[src/rtl/atm_room_access_ctrl.sv]
// ATM secure-room access controller: keypad passcode stream, entry timeout, tailgate detection.
// Define ATM_ROOM_LOCKOUT_EN to build the lockout after MAX_TRIES consecutive bad codes.
module atm_room_access_ctrl #(
   parameter int                          DIGITS         = 2,
   parameter int                          DIGIT_W        = 2,
   parameter logic [DIGITS*DIGIT_W-1:0]   PASSCODE       = 4'b0110,
   parameter int                          ENTRY_TIMEOUT  = 32,
   parameter int                          BLINK_DIV      = 2,
   parameter int                          MAX_TRIES      = 3,
   parameter int                          LOCKOUT_CYCLES = 16
) (
   input  logic                             clk,
   input  logic                             reset_n,
   input  logic                             sensor_entry,
   input  logic                             sensor_exit,
   input  logic                             digit_valid,
   input  logic [DIGIT_W-1:0]               digit_in,
   output logic                             digit_ready,
   output logic                             green_light,
   output logic                             red_light,
   output logic [6:0]                       display_1,
   output logic [6:0]                       display_2,
   output logic [2:0]                       state_o,
   output logic [$clog2(MAX_TRIES+1)-1:0]   fail_count
);

   localparam int CODE_W    = DIGITS * DIGIT_W;
   localparam int BUF_W     = (DIGITS > 1) ? (DIGITS - 1) * DIGIT_W : DIGIT_W;
   localparam int DCNT_W    = (DIGITS > 1) ? $clog2(DIGITS + 1) : 1;
   localparam int PHASE_MAX = (ENTRY_TIMEOUT > LOCKOUT_CYCLES) ? ENTRY_TIMEOUT : LOCKOUT_CYCLES;
   localparam int PHASE_W   = $clog2(PHASE_MAX + 1);
   localparam int BLINK_W   = $clog2(BLINK_DIV + 1);
   localparam int FAIL_W    = $clog2(MAX_TRIES + 1);

   typedef enum logic [2:0] {
      S_IDLE      = 3'd0,
      S_WAIT_CODE = 3'd1,
      S_BAD_CODE  = 3'd2,
      S_GRANTED   = 3'd3,
      S_TAILGATE  = 3'd4,
      S_LOCKOUT   = 3'd5
   } state_t;

   state_t               state_reg, state_next, bad_dest;
   logic [BUF_W-1:0]     buf_reg;
   logic [DCNT_W-1:0]    dcnt_reg;
   logic [PHASE_W-1:0]   phase_reg;
   logic                 phase_run;
   logic [BLINK_W-1:0]   blink_cnt_reg, blink_cnt_next;
   logic                 blink_reg, blink_next;
   logic [FAIL_W-1:0]    fail_reg, fail_next, fail_inc;
   logic                 ready_reg, ready_next;
   logic                 red_reg, red_next, green_reg, green_next;
   logic [6:0]           disp1_reg, disp1_next, disp2_reg, disp2_next;
   logic                 accept, code_done, code_match, state_change;
   logic [CODE_W-1:0]    code_word;

   // The last digit is compared together with the buffered ones in the cycle it arrives.
   generate
      if (DIGITS > 1) begin : g_multi_digit
         assign code_word = {buf_reg, digit_in};
      end else begin : g_single_digit
         assign code_word = digit_in;
      end
   endgenerate

   assign accept       = digit_valid && ready_reg;
   assign code_done    = accept && (dcnt_reg == DCNT_W'(DIGITS - 1));
   assign code_match   = (code_word == PASSCODE);
   assign state_change = (state_next != state_reg);
   assign fail_inc     = (fail_reg == FAIL_W'(MAX_TRIES)) ? fail_reg : fail_reg + 1'b1;

`ifdef ATM_ROOM_LOCKOUT_EN
   assign bad_dest  = (fail_inc == FAIL_W'(MAX_TRIES)) ? S_LOCKOUT : S_BAD_CODE;
   assign phase_run = (state_reg == S_WAIT_CODE) || (state_reg == S_LOCKOUT);
`else
   assign bad_dest  = S_BAD_CODE;
   assign phase_run = (state_reg == S_WAIT_CODE);
`endif

   always_ff @(posedge clk or negedge reset_n) begin
      if (!reset_n) begin
         state_reg <= S_IDLE;
      end else begin
         state_reg <= state_next;
      end
   end

   always_comb begin
      state_next = state_reg;
      case (state_reg)
         S_IDLE: begin
            if (sensor_entry) state_next = S_WAIT_CODE;
         end
         S_WAIT_CODE, S_BAD_CODE: begin
            // A code finishing on the timeout cycle wins over the timeout.
            if (code_done) begin
               state_next = code_match ? S_GRANTED : bad_dest;
            end else if ((state_reg == S_WAIT_CODE) &&
                         (phase_reg == PHASE_W'(ENTRY_TIMEOUT - 1))) begin
               state_next = S_IDLE;
            end
         end
         S_GRANTED: begin
            if (sensor_entry && sensor_exit) state_next = S_TAILGATE;
            else if (sensor_exit)            state_next = S_IDLE;
         end
         S_TAILGATE: begin
            if (code_done && code_match) state_next = S_GRANTED;
         end
`ifdef ATM_ROOM_LOCKOUT_EN
         S_LOCKOUT: begin
            if (phase_reg == PHASE_W'(LOCKOUT_CYCLES - 1)) state_next = S_IDLE;
         end
`endif
         default: state_next = S_IDLE;
      endcase
   end

   always_comb begin
      fail_next = fail_reg;
      if ((state_next == S_IDLE) || (state_next == S_GRANTED)) begin
         fail_next = '0;
      end else if (code_done && !code_match &&
                   ((state_reg == S_WAIT_CODE) || (state_reg == S_BAD_CODE))) begin
         fail_next = fail_inc;
      end
   end

   // Blink phase restarts lit on every state change.
   always_comb begin
      blink_next     = blink_reg;
      blink_cnt_next = blink_cnt_reg + 1'b1;
      if (state_change) begin
         blink_next     = 1'b1;
         blink_cnt_next = '0;
      end else if (blink_cnt_reg == BLINK_W'(BLINK_DIV - 1)) begin
         blink_next     = ~blink_reg;
         blink_cnt_next = '0;
      end
   end

   always_comb begin
      red_next   = 1'b0;
      green_next = 1'b0;
      ready_next = 1'b0;
      disp1_next = 7'h7F;
      disp2_next = 7'h7F;
      case (state_next)
         S_WAIT_CODE: begin
            red_next   = 1'b1;
            ready_next = 1'b1;
            disp1_next = 7'b0000110;
            disp2_next = 7'b0101011;
         end
         S_BAD_CODE: begin
            red_next   = blink_next;
            ready_next = 1'b1;
            disp1_next = 7'b0000110;
            disp2_next = 7'b0000110;
         end
         S_GRANTED: begin
            green_next = blink_next;
            disp1_next = 7'b1000000;
            disp2_next = 7'b0001010;
         end
         S_TAILGATE: begin
            red_next   = blink_next;
            ready_next = 1'b1;
            disp1_next = 7'b0101011;
            disp2_next = 7'b0100011;
         end
`ifdef ATM_ROOM_LOCKOUT_EN
         S_LOCKOUT: begin
            red_next   = 1'b1;
            disp1_next = 7'b1000111;
            disp2_next = 7'b1000000;
         end
`endif
         default: begin
            red_next = 1'b0;
         end
      endcase
   end

   always_ff @(posedge clk or negedge reset_n) begin
      if (!reset_n) begin
         buf_reg       <= '0;
         dcnt_reg      <= '0;
         phase_reg     <= '0;
         blink_cnt_reg <= '0;
         blink_reg     <= 1'b0;
         fail_reg      <= '0;
         ready_reg     <= 1'b0;
         red_reg       <= 1'b0;
         green_reg     <= 1'b0;
         disp1_reg     <= 7'h7F;
         disp2_reg     <= 7'h7F;
      end else begin
         if (state_change || code_done) begin
            buf_reg  <= '0;
            dcnt_reg <= '0;
         end else if (accept) begin
            buf_reg  <= code_word[BUF_W-1:0];
            dcnt_reg <= dcnt_reg + 1'b1;
         end
         if (state_change || !phase_run) begin
            phase_reg <= '0;
         end else begin
            phase_reg <= phase_reg + 1'b1;
         end
         blink_cnt_reg <= blink_cnt_next;
         blink_reg     <= blink_next;
         fail_reg      <= fail_next;
         ready_reg     <= ready_next;
         red_reg       <= red_next;
         green_reg     <= green_next;
         disp1_reg     <= disp1_next;
         disp2_reg     <= disp2_next;
      end
   end

   assign digit_ready = ready_reg;
   assign red_light   = red_reg;
   assign green_light = green_reg;
   assign display_1   = disp1_reg;
   assign display_2   = disp2_reg;
   assign state_o     = state_reg;
   assign fail_count  = fail_reg;

endmodule

[config.mk]
export PLATFORM = asap7
export DESIGN_NAME = atm_room_access_ctrl
export DESIGN_NICKNAME = d
export VERILOG_FILES = /design/src/rtl/atm_room_access_ctrl.sv
export SDC_FILE = /design/constraint.sdc
export NUM_CORES = 1
export LEC_CHECK = 0
export BUFFER_PORTS_ARGS = -buffer_cell BUFx2_ASAP7_75t_R
export CORE_MARGIN = 1
export CORE_UTILIZATION = 45
export CORNER = BC
export DETAILED_ROUTE_END_ITERATION = 6
export PLACE_DENSITY_LB_ADDON = 0.2
export SYNTH_ARGS = -nofsm -noshare
export SYNTH_HDL_FRONTEND = slang
export SYNTH_SLANG_ARGS = --single-unit
[constraint.sdc]
# times in ps, capacitances in fF
create_clock -name clk -period 225 [get_ports clk]
set_input_delay 11.25 -clock clk [delete_from_list [all_inputs] [get_ports clk]]
set_output_delay 11.25 -clock clk [all_outputs]
set_load 3 [all_outputs]
==> summary.txt, run 1 <==
CP Capture Type - flop
Worst path slowest cell - DFFASRHQNx1
Hold Crit Start - digit_valid
Global-route wire length before repair - 605 µm
Hold Worst Slack - 4.75 ps
Drc violations - 0
Synthesized area per cell - 0.145 µm²
Pre-antenna DRT Iters - 2
Layout area overhead - 31.5%
GRT Total Usage - 0.0611
IO Pins - 29
Fin Clk Skew - 3.27 ps
CP Buf/Inv Count - 0
Ys flop type - DFFASRHQNx1
Share of layout cells above drive strength 1 - 0.431
Hold path depth - 3
Fin. Hold Viols - 0
Slew HR - 0.684
Placed Cells - 259
Wirelength per Cell - 1.36 µm
Post_cts resized - 0
DR vias/cell - 5.37
Clock Sinks - 29
Worst r2r src - phase_reg[3]
Root Driver - BUFx2
Routed Antenna Nets - 0
Post-DP HPWL - 292 µm
Largest register FFs - 6
Drt total wl - 374 µm
Crit path launch type - flop
Vias in the first global route - 1446
M2 Wirelength - 129 µm
Pwr Total - 1170 µW
Final non-filler cell total - 275
Cell Chain, Critical Path - OR4x1, OR2x2, OA211x2, OR4x1, XNOR2x1, AND4x2
Crit Path Max Fanout - 7
Max-Cap Viols - 0
Seq/Total Area, Yosys - 0.510
CP Data Arrival Time - 247 ps
Die Ht - 8.92 µm
Die W - 8.92 µm
Synth warnings - 1
Crit path kind - flop to flop
Post-layout util - 0.612
# rows - 25
Netlist Area Pre-Place - 21.5 µm²
Slew @ Worst Pin - 101 ps
Core area - 46.3 µm²
F_max - 4490 MHz
Cts bufs inserted - 5
Routability cong. - 0.518
Largest net degree at the start of global routing - 30
Min-Delay Path Class - input pin to flop
Worst-Skew Late Latency - 37 ps
Hold EP - dcnt_reg[0]
M3 wire len - 197 µm
Cell family with most CP delay - simple AND/OR/NAND/NOR gates
Yosys reg bits - 29
Total gr overflow - 0
Final setup violation count - 0
CTS tree - done
Post-Syn Instances - 149
Stages on the worst setup path - 6
PortBufs - 27
R2r setup slk - 2 ps
Nets - 231
Clk pin slew, worst setup/hold paths - 20 ps
DIE AREA - 79.6 µm²
Yosys cell types - 31
Cell count of the worst reg-to-reg path - 6
Max incr delay on CP - 45 ps
R2r endpoint - dcnt_reg[0]
P per Cell Area - 41200 nW/µm²
Initial DRC Count - 10
Period utilisation layout - 0.991
ANT cells - 0
Worst EP required - 249 ps
Worst VDD drop - 8870 µV
CTS H-Tree Depth - 2
Status - finished, final reports clean
RSZ-0062 raised after global routing - yes
Leakage Power - 0.0152 µW
Initial Util - 0.466
WL M4 - 28 µm
Final Max Slew Viols - 0
Maximum buffer depth of the clock tree - 2
Post-layout minimum cycle time - 223 ps
DR vias - 1478
Ys async rst share - 1.00
Most common cell on crit path - OR4x1
cell type report:
class,instances,area (µm²)
fillers,278,17.9
flip-flops and latches,29,11.0
multi-input cells,79,8.24
repair buffers,50,4.01
well taps,50,1.46
inverters,29,1.39
tie cells,30,1.31
clock buffers,8,0.948
worst max-delay path by stage:
stage / from / to / slack [ps]
final: phase_reg[3] / dcnt_reg[0] / 2
after global routing: phase_reg[3] / dcnt_reg[0] / -3
after CTS: phase_reg[1] / display_2[4] / 1
after detailed placement: phase_reg[3] / display_2[4] / 4
after global placement: phase_reg[3] / display_2[4] / 5
after floorplan: phase_reg[0] / dcnt_reg[0] / -14
Yosys cell counts, types with 3 or more instances:
library cell | number | area (µm²)
NOR2x1 | 3 | 0.262
OR2x2 | 4 | 0.350
BUFx2 | 9 | 0.656
DFFASRHQNx1 | 29 | 11.0
OA21x2 | 5 | 0.510
INVx1 | 23 | 1.01
AND3x1 | 11 | 0.962
OA211x2 | 3 | 0.350
INVx2 | 4 | 0.233
OR4x1 | 4 | 0.408
AO21x1 | 5 | 0.437
AND3x2 | 3 | 0.306
NAND2x1 | 10 | 0.875
AND4x1 | 5 | 0.510
AOI21x1 | 3 | 0.350
AND4x2 | 4 | 0.467
AND2x2 | 5 | 0.437
where the power goes:
group / internal, µW / total, µW / switching, µW / leakage (µW)
sequential: 273 / 317 / 43.6 / 0.00323
combinational: 348 / 684 / 335 / 0.0113
clock: 99.3 / 167 / 67.4 / 0.000750
metrics by stage:
step                TNS [ps]  setup WS (ps)  cell area, µm²
floorplan              -78.8          -14.4            22.8
global placement           0           5.47            26.7
detailed placement         0           3.70            26.7
CTS                        0           1.38            27.8
global route           -10.3          -2.59            28.3
finish                     0           2.09            28.3
worst reg2reg max path: cells and delay by family (launching register included):
family	cells	stage delay [ps]
and+or+nand+nor	4	115
AOI/OAI and AO/OA	1	23
xor gates and xnor gates	1	26
DFF	1	45
cells in the final DEF, fill, tap and decap left out, drive strengths merged:
cell type  synthesis  final
AND4               9      9
OA22               1      1
INV               29     29
OA21               5      5
OA211              3      3
OR4                5      5
DFFASRHQN         29     29
AOI22              1      1
OR3                3      3
NOR2               3      3
AND3              14     14
AOI21              3      3
XOR2               2      2
NAND2             11     11
OAI21              1      1
AO21               5      5
TIEHI              1     30
OR2                4      4
AND2               5      5
XNOR2              4      4
BUF               11     58
kinds of logic after synthesis:
| family | share of synthesized area |
|---|---|
| compound gates | 0.0954 |
| xor+xnor | 0.0460 |
| buf+inv | 0.106 |
| flops | 0.510 |
| other cells | 0.00203 |
| simple gates | 0.241 |
repair_timing:
item,in CTS,in global routing
pin swaps,0,6
endpoints found under the setup margin,1,6
hold endpoints to repair,21,2
gates cloned,0,0
hold buffers,1,1
setup buffers,1,5
per-layer routing:
| metal | vias to the layer above | share of wire | GRT usage |
|---|---|---|---|
| M1 | 590 | - | - |
| M2 | 805 | 0.34 | 0.109 |
| M4 | 23 | 0.075 | 0.0299 |
| M7 | - | 0 | 0 |
| M3 | 60 | 0.53 | 0.132 |
| M6 | 0 | 0 | 0 |
| M5 | 0 | 0.048 | 0.0269 |
(Power assumes the default switching activity.)
==> inputs of run 2 (changes only) <==
- CORE_MARGIN: 1 -> not set
- clock period: 225 -> 180 ps (I/O delays scaled with it)
==> run 2 against run 1 <==
Net effect: total power grew 34%; the run now ends with setup timing unresolved; non-clock buffer count grew 24; worst setup slack lost 41 ps; clock power grew 22%; register-to-register slack lost 41 ps; critical path depth grew 1; routed wire length grew 9.1%.
==> summary.txt, run 2 (synthesis gave the netlist of run 1 again) <==
Post-DP HPWL - 318 µm (+8.7%)
Fin. Hold Viols - 0 (unchanged)
Sequential Power Share - 0.248 (-0.023)
Pre-antenna DRT Iters - 4 (+2)
Period utilisation layout - 1.22 (+0.226)
Combinational share of power - 0.622 (+0.036)
Failing checks - setup timing
Routed Antenna Nets - 0 (unchanged)
Layout area overhead - 41.5%
CP Capture Type - flop
DIE AREA - 79.6 µm² (unchanged)
Die Ht - 8.92 µm (unchanged)
Cts bufs inserted - 5 (unchanged)
Total gr overflow - 0 (unchanged)
Root Driver - BUFx2
Hold Worst Slack - 1.01 ps (-3.74 ps)
P per Cell Area - 51400 nW/µm² (+25%)
CP Data Arrival Time - 243 ps (-4 ps)
Vias in the first global route - 1657 (+15%)
Most common cell after layout, fill and taps aside - BUFx3
Slew HR - 0.780 (+0.0958)
Clock power share - 0.130 (-0.013)
Leakage Power - 0.0178 µW (+17%)
Final WS setup - -39.0 ps (-41.1 ps)
FILL cells - 279 (+0.36%)
Share of layout cells above drive strength 1 - 0.490 (+0.0588)
CTS tree - done
Min-Delay Path Class - input pin to async pin
Crit Path Max Fanout - 5 (-2)
Drc violations - 0 (unchanged)
Global-route wire length before repair - 692 µm (+14%)
Fin Clk Skew - 2.99 ps (-0.274 ps)
Worst EP required - 204 ps (-45 ps)
ANT cells - 0 (unchanged)
RSZ-0062 raised after global routing - yes
Crit path kind - flop to flop
Final setup violation count - 20 (+20)
Pwr Total - 1570 µW (+34%)
PortBufs - 27 (unchanged)
DR vias/cell - 5.33 (-0.75%)
Final Max Slew Viols - 0 (unchanged)
Int Pwr - 986 µW (+37%)
Core area - 46.3 µm² (unchanged)
GRT Total Usage - 0.0692 (+0.00808)
Post-layout minimum cycle time - 219 ps (-3.92 ps)
Clk pin slew, worst setup/hold paths - 20 ps (about the same)
Drt total wl - 408 µm (+9.1%)
Initial DRC Count - 12 (+2)
Switching share of power - 0.371 (-0.0119)
Slew @ Worst Pin - 70.3 ps (-30.7 ps)
Initial Util - 0.466 (unchanged)
Largest net degree at the start of global routing - 19 (-37%)
Wirelength per Cell - 1.36 µm (+0.33%)
DR vias - 1595 (+7.9%)
Final non-filler cell total - 299 (+8.7%)
Largest register FFs - 6 (unchanged)
Final instance area - 30.5 µm² (+7.6%)
Sw Pwr - 581 µW (+30%)
# rows - 25 (unchanged)
IO Pins - 29 (unchanged)
Placed Cells - 276 (+6.6%)
Clock Sinks - 29 (unchanged)
Worst VDD drop - 11300 µV (+28%)
Commonest non-fill, non-tap cells in the layout - BUFx3 (41), BUFx2 (36), TIEHIx1 (30)
Nets - 255 (+10%)
Routability cong. - 0.510 (-1.5%)
Max-Cap Viols - 0 (unchanged)
Die W - 8.92 µm (unchanged)
Status - finished with violations
Maximum buffer depth of the clock tree - 2 (unchanged)
F_max - 4570 MHz (+1.8%)
Crit path launch type - flop
Worst-Skew Late Latency - 36 ps (about the same)
Placed Area - 28.2 µm² (+5.6%)
CTS H-Tree Depth - 2 (unchanged)
-- run 2: cell types whose count changed in the layout (fill, tap and decap cells not counted), sizes merged --
cell / previous run / this run
BUF: 58 / 82
-- run 2: worst max-delay path, cell delays in order, from the launching register on --
cell and delay, ps:
DFFASRHQNx1 45, OR4x1 31, OR2x2 19, OA211x2 23, OR4x1 31, BUFx6f 18, OR3x4 33, INVx2 5
-- run 2: final timing paths --
| kind | start | end | slack, ps | cells after the start |
|---|---|---|---|---|
| setup / recovery | phase_reg[1] | display_2[4] | -39 | 7 |
| hold / removal | reset_n | phase_reg[0] | 1 | 3 |
| setup reg to reg | phase_reg[1] | display_2[4] | -39 | 7 |
| hold reg to reg | phase_reg[5] | phase_reg[5] | 44 | 2 |
| max in group asynchronous | reset_n | dcnt_reg[1] | 127 | 4 |
| min in group clk | digit_in[0] | buf_reg[0] | 6 | 4 |
-- run 2: per-stage QoR --
stage               setup TNS [ps]  setup slack (ps)   util
floorplan                     -794             -59.4      -
global placement              -524             -37.4  0.609
detailed placement            -557             -38.9  0.609
CTS                           -700             -41.2  0.651
global route                  -776             -44.1  0.659
finish                        -685             -39.0  0.659
-- run 2: power groups by stage --
stage | combinational (µW) | sequential (µW) | clock, µW
2_1_floorplan | 629 | 391 | 0
3_3_place_gp | 879 | 395 | 0
3_5_place_dp | 886 | 398 | 0
4_1_cts | 944 | 390 | 206
5_1_grt | 1010 | 394 | 213
6_report | 975 | 389 | 203
-- run 2: metal layers --
layer	track usage	wire, µm	share of wire	vias up
M7	0	0	0	-
M6	0	0	0	0
M5	0.0269	20	0.049	0
M4	0.0268	35	0.086	24
M3	0.151	212	0.52	81
M2	0.131	139	0.34	852
M1	-	-	-	638
-- run 2: layout make-up --
type                            count  area (µm²)  area share
Inverter                           29        1.40      0.0459
Timing Repair Buffer               74        6.18       0.203
Multi-Input combinational cell     79        8.24       0.270
Tie cell                           30        1.31      0.0430
Tap cell                           50        1.46      0.0478
Sequential cell                    29        11.0       0.361
Clock buffer                        8       0.904      0.0297
-- run 2: timing repair --
action | in CTS | in global routing
hold endpoints to repair | 21 | 0
setup buffers | 9 | 3
hold buffers | 3 | 0
endpoints found under the setup margin | 19 | 21
pin swaps | 13 | 7
resized for setup | 0 | 2
==> inputs of run 3 (changes only) <==
- SETUP_SLACK_MARGIN: not set -> 20.0
- clock period: 180 -> 264 ps (I/O delays scaled with it)
==> run 3 against run 2 <==
Net effect: the flow now finishes without violations; first-iteration DRC count grew to 3.4 times the previous value; cell count shrank 13%; sequential power shrank 29%; global-route usage shrank 1.1 points; non-clock buffer count shrank 38; design area shrank 12%; total power shrank 43%; critical endpoint unchanged; largest cell class unchanged.
==> summary.txt, run 3 (synthesis gave the netlist of run 1 again) <==
Die Ht - 8.92 µm (unchanged)
Routability cong. - 0.517 (+1.4%)
Commonest non-fill, non-tap cells in the layout - BUFx2 (34), TIEHIx1 (30), DFFASRHQNx1 (29)
Clk pin slew, worst setup/hold paths - 20 ps (about the same)
Slew HR - 0.687 (-0.0930)
RSZ-0062 raised after global routing - no
Final Max Slew Viols - 0 (unchanged)
Cell Chain, Critical Path - OR4x2, OA211x2, OR4x1, BUFx6f, OR3x4, INVx2
Leakage Power - 0.0138 µW (-22%)
Worst EP required - 287 ps (+83 ps)
Crit Path Max Fanout - 8 (+3)
Die W - 8.92 µm (unchanged)
Period utilisation layout - 0.899 (-0.317)
Worst Setup SP - digit_ready
Largest net degree at the start of global routing - 30 (+11)
Clock Sinks - 29 (unchanged)
P per Cell Area - 33100 nW/µm² (-36%)
DIE AREA - 79.6 µm² (unchanged)
Place WS - 21.4 ps (+60.3 ps)
Min-Delay Path Class - input pin to async pin
CP Capture Type - flop
Pre-antenna DRT Iters - 2 (-2)
# rows - 25 (unchanged)
Initial Util - 0.466 (unchanged)
Drc violations - 0 (unchanged)
Root Driver - BUFx2
Share of layout cells above drive strength 1 - 0.393 (-0.0966)
Vias in the first global route - 1356 (-18%)
Post-layout minimum cycle time - 237 ps (+18.4 ps)
ANT cells - 0 (unchanged)
Layout area overhead - 24.7%
CTS tree - done
DR vias - 1437 (-9.9%)
CP Data Arrival Time - 260 ps (+18 ps)
Crit path kind - flop to flop
Post-DP HPWL - 270 µm (-15%)
Setup TNS - 0 ps (+685 ps)
IO Pins - 29 (unchanged)
Global-route wire length before repair - 571 µm (-17%)
Max incr delay on CP - 52 ps (+7 ps)
Slew @ Worst Pin - 100 ps (+29.7 ps)
Crit path launch type - flop
Worst path slowest cell - DFFASRHQNx1
CTS H-Tree Depth - 2 (unchanged)
Worst VDD drop - 6230 µV (-45%)
Fin. Hold Viols - 0 (unchanged)
Total gr overflow - 0 (unchanged)
Drt total wl - 350 µm (-14%)
Largest register FFs - 6 (unchanged)
Max-Cap Viols - 0 (unchanged)
Core area - 46.3 µm² (unchanged)
Routed Antenna Nets - 0 (unchanged)
Maximum buffer depth of the clock tree - 2 (unchanged)
Final WS setup - 26.6 ps (+65.6 ps)
PortBufs - 27 (unchanged)
Status - finished, final reports clean
CP Buf/Inv Count - 2 (unchanged)
Wirelength per Cell - 1.34 µm (-1.7%)
FILL cells - 270 (-3.2%)
Initial DRC Count - 41 (+29)
Worst r2r src - digit_ready
Worst-Skew Late Latency - 36 ps (about the same)
Fin Clk Skew - 2.94 ps (-0.0494 ps)
Nets - 217 (-15%)
GRT Total Usage - 0.0580 (-0.0112)
Most common cell after layout, fill and taps aside - BUFx2
Cts bufs inserted - 5 (unchanged)
DR vias/cell - 5.51 (+3.2%)
F_max - 4210 MHz (-7.8%)
Final setup violation count - 0 (-100%)
Cell family with most CP delay - simple AND/OR/NAND/NOR gates
-- run 3: cell types whose count changed in the layout (fill, tap and decap cells not counted) --
cell,change
BUFx4f,-1
BUFx6f,-1
BUFx2,-2
BUFx12,-2
BUFx8,+1
INVx1,+1
INVx3,+1
INVx2,-1
BUFx3,-34
-- run 3: power breakdown --
part           leakage, µW  switching [µW]  total, µW  internal, µW
sequential         0.00323            42.6        275           233
combinational       0.0101             265        510           245
clock             0.000462            56.1        105          49.1
total               0.0138             364        891           527
-- run 3: stage by stage --
| stage | cell area, µm² | util | std cells | power, µW | hold slack (ps) |
|---|---|---|---|---|---|
| after global routing | 26.9 | 0.580 | 261 | 921 | 2.25 |
| after floorplan | 22.8 | - | 178 | 696 | -12.6 |
| after detailed placement | 25.7 | 0.555 | 248 | 777 | 33.0 |
| after global placement | 25.7 | 0.555 | 248 | 772 | 32.2 |
| after CTS | 26.6 | 0.574 | 258 | 884 | 2.38 |
| final | 26.9 | 0.580 | 261 | 891 | 2.58 |
-- run 3: layout make-up --
class	count	area [µm²]	share of cell area
Sequential cell	29	11.0	0.409
Tap cell	50	1.46	0.0543
Timing Repair Buffer	36	2.80	0.104
Inverter	29	1.39	0.0515
Clock inverter	1	0.0729	0.00271
Clock buffer	7	0.612	0.0228
Multi-Input combinational cell	79	8.24	0.307
Tie cell	30	1.31	0.0488
-- run 3: path summary, 6_finish.rpt --
path | endpoint | slack (ps) | cells past startpoint
max | display_2[4] | 27 | 6
min | fail_count[1] | 3 | 2
max reg2reg | display_2[4] | 27 | 6
min reg2reg | blink_cnt_reg[1] | 44 | 2
max in group asynchronous | display_1[2] | 215 | 2
min in group clk | dcnt_reg[0] | 6 | 3
-- run 3: routing by layer --
metal	routed length, µm	vias up	global-route usage	part of all wire
M7	0	-	0	0
M6	0	0	0	0
M5	23	2	0.0368	0.066
M4	28	28	0.0247	0.080
M3	173	61	0.114	0.49
M2	125	783	0.110	0.36
M1	-	563	-	-
-- run 3: what timing repair did --
| action | in CTS | in global routing |
|---|---|---|
| pin swaps | 0 | 2 |
| resized for setup | 0 | 2 |
| hold buffers | 1 | 0 |
| endpoints found under the hold margin | 21 | 0 |
| setup buffers | 1 | 3 |
| endpoints found under the setup margin | 2 | 2 |
